<file path="src/rtl/padring_cfg_ctrl.sv">
// Pad-ring configuration sequencer: double-buffered per-pin config and
// staged side release (we, no, so, ea) with a settle gap between sides.
module padring_cfg_ctrl #(
    parameter int NPINS  = 9,
    parameter int CFGW   = 16,
    parameter int SETTLE = 16
) (
    input  logic                  clk,
    input  logic                  nreset,
    input  logic                  reg_valid,
    input  logic                  reg_write,
    input  logic [7:0]            reg_addr,
    input  logic [31:0]           reg_wdata,
    output logic                  reg_rvalid,
    output logic [31:0]           reg_rdata,
    output logic [NPINS-1:0]      we_ie,
    output logic [NPINS-1:0]      no_ie,
    output logic [NPINS-1:0]      so_ie,
    output logic [NPINS-1:0]      ea_ie,
    output logic [NPINS-1:0]      we_oen,
    output logic [NPINS-1:0]      no_oen,
    output logic [NPINS-1:0]      so_oen,
    output logic [NPINS-1:0]      ea_oen,
    output logic [NPINS*CFGW-1:0] we_tech_cfg,
    output logic [NPINS*CFGW-1:0] no_tech_cfg,
    output logic [NPINS*CFGW-1:0] so_tech_cfg,
    output logic [NPINS*CFGW-1:0] ea_tech_cfg
);

    typedef enum logic [2:0] {
        QUIET  = 3'd0,
        REL_WE = 3'd1,
        REL_NO = 3'd2,
        REL_SO = 3'd3,
        REL_EA = 3'd4,
        RUN    = 3'd5
    } state_t;

    localparam int CW = (SETTLE > 1) ? $clog2(SETTLE) : 1;

    typedef logic [NPINS-1:0][CFGW-1:0] cfg_vec_t;

    logic [3:0][NPINS-1:0] sh_ie, sh_oe, act_ie, act_oe;
    cfg_vec_t [3:0]        sh_cfg, act_cfg;

    state_t          state_q, state_d;
    logic [CW-1:0]   cnt_q, cnt_d;
    logic [3:0]      rel_mask;

    logic [1:0]      side;
    logic [3:0]      pin;
    logic            pin_ok, pin_wr, ctrl_wr;
    logic            commit, rel_req, qui_req;
    logic [31:0]     rd;

    assign side    = reg_addr[6:5];
    assign pin     = reg_addr[3:0];
    assign pin_ok  = !reg_addr[7] && !reg_addr[4] && (int'(pin) < NPINS);
    assign pin_wr  = reg_valid && reg_write && pin_ok;
    assign ctrl_wr = reg_valid && reg_write && (reg_addr == 8'h80);
    assign commit  = ctrl_wr && reg_wdata[0];
    assign rel_req = ctrl_wr && reg_wdata[1];
    assign qui_req = ctrl_wr && reg_wdata[2];

    always_ff @(posedge clk or negedge nreset) begin
        if (!nreset) begin
            sh_ie  <= '0;
            sh_oe  <= '0;
            sh_cfg <= '0;
        end else if (pin_wr) begin
            sh_cfg[side][pin] <= reg_wdata[CFGW-1:0];
            sh_ie[side][pin]  <= reg_wdata[16];
            sh_oe[side][pin]  <= reg_wdata[17];
        end
    end

    // All 36 pins move to the active copy together.
    always_ff @(posedge clk or negedge nreset) begin
        if (!nreset) begin
            act_ie  <= '0;
            act_oe  <= '0;
            act_cfg <= '0;
        end else if (commit) begin
            act_ie  <= sh_ie;
            act_oe  <= sh_oe;
            act_cfg <= sh_cfg;
        end
    end

    always_ff @(posedge clk or negedge nreset) begin
        if (!nreset) begin
            state_q <= QUIET;
            cnt_q   <= '0;
        end else begin
            state_q <= state_d;
            cnt_q   <= cnt_d;
        end
    end

    always_comb begin
        state_d = state_q;
        cnt_d   = cnt_q;
        if (qui_req) begin
            state_d = QUIET;
            cnt_d   = '0;
        end else begin
            unique case (state_q)
                QUIET: begin
                    if (rel_req) begin
                        state_d = REL_WE;
                        cnt_d   = '0;
                    end
                end
                REL_WE, REL_NO, REL_SO, REL_EA: begin
                    if (cnt_q == CW'(SETTLE - 1)) begin
                        cnt_d   = '0;
                        state_d = state_t'(state_q + 3'd1);
                    end else begin
                        cnt_d = cnt_q + CW'(1);
                    end
                end
                RUN: ;
                default: begin
                    state_d = QUIET;
                    cnt_d   = '0;
                end
            endcase
        end
    end

    always_comb begin
        rel_mask = 4'b0000;
        unique case (state_q)
            REL_WE:      rel_mask = 4'b0001;
            REL_NO:      rel_mask = 4'b0011;
            REL_SO:      rel_mask = 4'b0111;
            REL_EA, RUN: rel_mask = 4'b1111;
            default:     rel_mask = 4'b0000;
        endcase
    end

    logic [3:0][NPINS-1:0] ie_o, oen_o;
    cfg_vec_t [3:0]        cfg_o;

    // Unreleased sides are tristated with inputs gated off.
    always_comb begin
        ie_o  = '0;
        oen_o = '1;
        cfg_o = '0;
        for (int s = 0; s < 4; s++) begin
            if (rel_mask[s]) begin
                ie_o[s]  = act_ie[s];
                oen_o[s] = ~act_oe[s];
                cfg_o[s] = act_cfg[s];
            end
        end
    end

    assign we_ie       = ie_o[0];
    assign no_ie       = ie_o[1];
    assign so_ie       = ie_o[2];
    assign ea_ie       = ie_o[3];
    assign we_oen      = oen_o[0];
    assign no_oen      = oen_o[1];
    assign so_oen      = oen_o[2];
    assign ea_oen      = oen_o[3];
    assign we_tech_cfg = cfg_o[0];
    assign no_tech_cfg = cfg_o[1];
    assign so_tech_cfg = cfg_o[2];
    assign ea_tech_cfg = cfg_o[3];

    always_comb begin
        rd = '0;
        if (pin_ok) begin
            rd[CFGW-1:0] = sh_cfg[side][pin];
            rd[16]       = sh_ie[side][pin];
            rd[17]       = sh_oe[side][pin];
        end else if (reg_addr == 8'h81) begin
            rd[3:0] = rel_mask;
            rd[6:4] = state_q;
        end
    end

    always_ff @(posedge clk or negedge nreset) begin
        if (!nreset) begin
            reg_rvalid <= 1'b0;
            reg_rdata  <= '0;
        end else begin
            reg_rvalid <= reg_valid && !reg_write;
            reg_rdata  <= (reg_valid && !reg_write) ? rd : 32'h0;
        end
    end

endmodule
</file>
<file path="config.mk">
export PLATFORM = asap7
export DESIGN_NAME = padring_cfg_ctrl
export DESIGN_NICKNAME = d
export VERILOG_FILES = /design/src/rtl/padring_cfg_ctrl.sv
export SDC_FILE = /design/constraint.sdc
export NUM_CORES = 2
export LEC_CHECK = 0
export BUFFER_PORTS_ARGS = -buffer_cell BUFx2_ASAP7_75t_R
export CORE_ASPECT_RATIO = 0.5
export CORE_UTILIZATION = 55
export CORNER = TC
export CTS_CLUSTER_SIZE = 30
export DETAILED_ROUTE_END_ITERATION = 8
export PLACE_DENSITY = 0.8
export REMOVE_ABC_BUFFERS = 1
export SLEW_MARGIN = 10
export SYNTH_ARGS = -nofsm -noshare
export SYNTH_HDL_FRONTEND = slang
export SYNTH_SLANG_ARGS = --single-unit
</file>
<file path="constraint.sdc">
# times in ps, capacitances in fF
create_clock -name clk -period 410 [get_ports clk]
set_clock_uncertainty 10 [all_clocks]
set_input_delay 41 -clock clk [delete_from_list [all_inputs] [get_ports clk]]
set_output_delay 41 -clock clk [all_outputs]
set_load 5 [all_outputs]
</file>
==> flow_metrics.tcl <==
set metrics [dict create \
    num_rows 109 \
    setup_viol 541 \
    yosys-top-cells-area "DFFASRHQNx1 52%, OA21x2 8.9%, NAND2x1 8.6%" \
    finalSetupTns_ps -5021 \
    clock_latency_ps 105 \
    yosysTopAreaCellShare_pct 51.8 \
    finalWorstSetupSlack_ps -19.9 \
    crit_slowest_cell "DFFASRHQNx1" \
    total_power_mw 11.8 \
    worst_path_largest_cell_delay_ps 73 \
    clockBufferDepth 3 \
    ys_ff_latch 1322 \
    wire_per_inst_um 3.10 \
    pre_cts_ws_ps 6.73 \
    routed_wl_mm 27.1 \
    dp.final_hpwl_mm 19.4 \
    io_buffers 696 \
    ys_types 38 \
    maxSlewViolCount 7 \
    worstPathRequired_ps 359 \
    endpoint_kind "output pin" \
    ys_seq_area_share_pct 51.8 \
    dp.cells 8557 \
    drt_iter0_drc 2547 \
    hp-class "in2async" \
    maxCapViolCount 0 \
    grt_max_degree 113 \
    dieArea_mm2 0.00194 \
    fin_crit_ps 430 \
    gp_congestion 0.605 \
    arrival_ps 379 \
    status "complete, but fails checks" \
    die_x_um 61.3 \
    cp_max_fo 13 \
    chipHeight_um 31.7 \
    h-tree-depth 2 \
    synthToLayoutAreaGrowth_pct 16.8 \
    finalCritPeriodShare_pct 105 \
    synth_area_um2 967 \
    clk_pin_slew_worst_paths_ps 17 \
    grt_first_pass_wirelength_mm 38.4 \
    worst-path-buf-inv 4 \
    start_util_pct 55.5 \
    hold_viol 0 \
    drive_gt1_share_pct 29.2 \
    fmax_ghz 2.33 \
    cts_root_buffer "BUFx16f" \
    ant_nets 0 \
    finish.utilization_pct 64.8 \
    grt.overflow.total 0 \
    synth.largest_area_cell "DFFASRHQNx1" \
    total_leakage_power_nw 978 \
    maxSlewHeadroom_pct -0.959 \
    via_per_inst 8.11 \
    cts.sinks 1322 \
    num_vias 71000 \
    diodes 0 \
    synth-main-ff-cell "DFFASRHQNx1" \
    ioPinCount 725 \
    core_area_mm2 0.00174 \
    failed_checks "slew limit, setup timing" \
    syn_inst 6512 \
    cp-start-kind "flip-flop" \
    rsz0062_at_grt "yes" \
    track_usage_pct 16.0 \
    synthArstFlopShare_pct 100 \
    fin_cells 8745 \
    ys_warn_count 1 \
    grt_pass1_vias 61100 \
    critPathKind "reg2out" \
    nets 8409 \
    critPathTopFamily "buffers and inverters" \
    firstDrtPassIters 5 \
    drc 0 \
    cts_tree "done" \
    peakVddDrop_mv 6.50 \
    p_per_area_mw_per_mm2 10400 \
    tightest_slew_ps 323 \
    syn-mean-instance-area_um2 0.149 \
    crit_chain "BUFx3 -> NAND2x2 -> OA21x2 -> BUFx12f -> BUFx12f -> NOR2x1 -> BUFx3" \
    numCtsBuffers 61 \
]
==> area by class of cell <==
type                            instances  area [um^2]
Tie cell                             1336         58.4
Fill cell                            8756          614
Timing Repair Buffer                 1074          106
Multi-Input combinational cell       4216          406
Sequential cell                      1322          501
Clock inverter                         23         2.55
Clock buffer                           91         31.1
Inverter                              354         15.6
Tap cell                              329         9.59
==> cell usage after synthesis (24+ instances only) <==
library cell and count:
AND3x1 458, AND2x2 24, OA33x2 30, AO21x1 431, NAND2x1 953, DFFASRHQNx1 1322
OA21x2 844, BUFx2 544, NOR2x1 736, BUFx3 63, INVx1 353, OA211x2 298
OR3x1 29, AOI21x1 336
==> cells by family after synthesis <==
kind of cell,Yosys count,synth area share (%)
flip-flops,1322,51.8
AND/OR/NAND/NOR,2246,20.4
other,2,0.00904
XOR/XNOR,1,0.0166
AO/OA/AOI/OAI,1969,21.3
buffers and inverters,972,6.44
==> worst min-delay path: cells and delay by family <==
kind	cells	cell delay [ps]
buf+inv	5	116
==> repair_timing <==
item,CTS,global route
hold buffers,18,0
hold endpoints to repair,198,0
cloned,16,13
setup buffers,10,17
setup endpoints to repair,599,593
resized for setup,238,172
pin swaps,3,1
==> layout by cell type (no fill, tap or decap), types with 23 or more instances in the layout <==
cell type / n
AO21x1: 431
NAND2x1: 951
AOI21x1: 336
BUFx6f: 149
INVx1: 351
BUFx12f: 37
NOR2x1: 703
OA21x2: 844
NOR2x2: 33
TIEHIx1: 1322
OA33x2: 30
BUFx24: 59
AND2x2: 24
AND3x1: 458
OA211x2: 298
OR2x2: 23
BUFx3: 302
OR3x1: 29
DFFASRHQNx1: 1322
BUFx2: 555
BUFx10: 26
==> stage by stage <==
step / hold slack (ps) / cell area (um^2)
finish: 10.5 / 1130
global route: 7.18 / 1130
CTS: 0.356 / 1120
detailed placement: 43.2 / 1080
global placement: 43.5 / 1080
floorplan: 9.84 / 979
==> flip-flops by register name, summed over array words and instances (netlist names) <==
signal	flops
act_oe	36
sh_oe	36
reg_rdata	18
sh_ie	36
act_cfg	576
cnt_q	4
act_ie	36
sh_cfg	576
reg_rvalid	1
state_q	3
==> routing by layer <==
metal	up-vias	wire [um]	track usage, %
M6	0	8	0
M1	23900	-	-
M4	1000	4100	4.30
M3	6474	14500	36.0
M5	8	1180	3.80
M7	-	0	0
M2	39600	7370	34.2
==> where the power goes <==
part | total [mW] | internal [mW] | leakage (nW) | switching, mW
clock | 3.07 | 1.71 | 52.3 | 1.36
combinational | 5.51 | 1.95 | 671 | 3.56
sequential | 3.21 | 3.14 | 255 | 0.0656
total | 11.8 | 6.81 | 978 | 4.98
==> final timing paths <==
check                              from                to  slack [ps]  cells past startpoint
max reg2reg                  state_q[1]        state_q[1]          77                      9
max in group asynchronous        nreset      act_cfg[320]         105                      7
min                              nreset      act_cfg[383]          10                      5
max                          state_q[1]  so_tech_cfg[117]         -20                      7
min in group clk           reg_wdata[9]       sh_cfg[377]          13                      3
min reg2reg                  act_oe[31]        act_oe[31]          48                      1
Note: power is estimated with default switching activity, not from simulation.
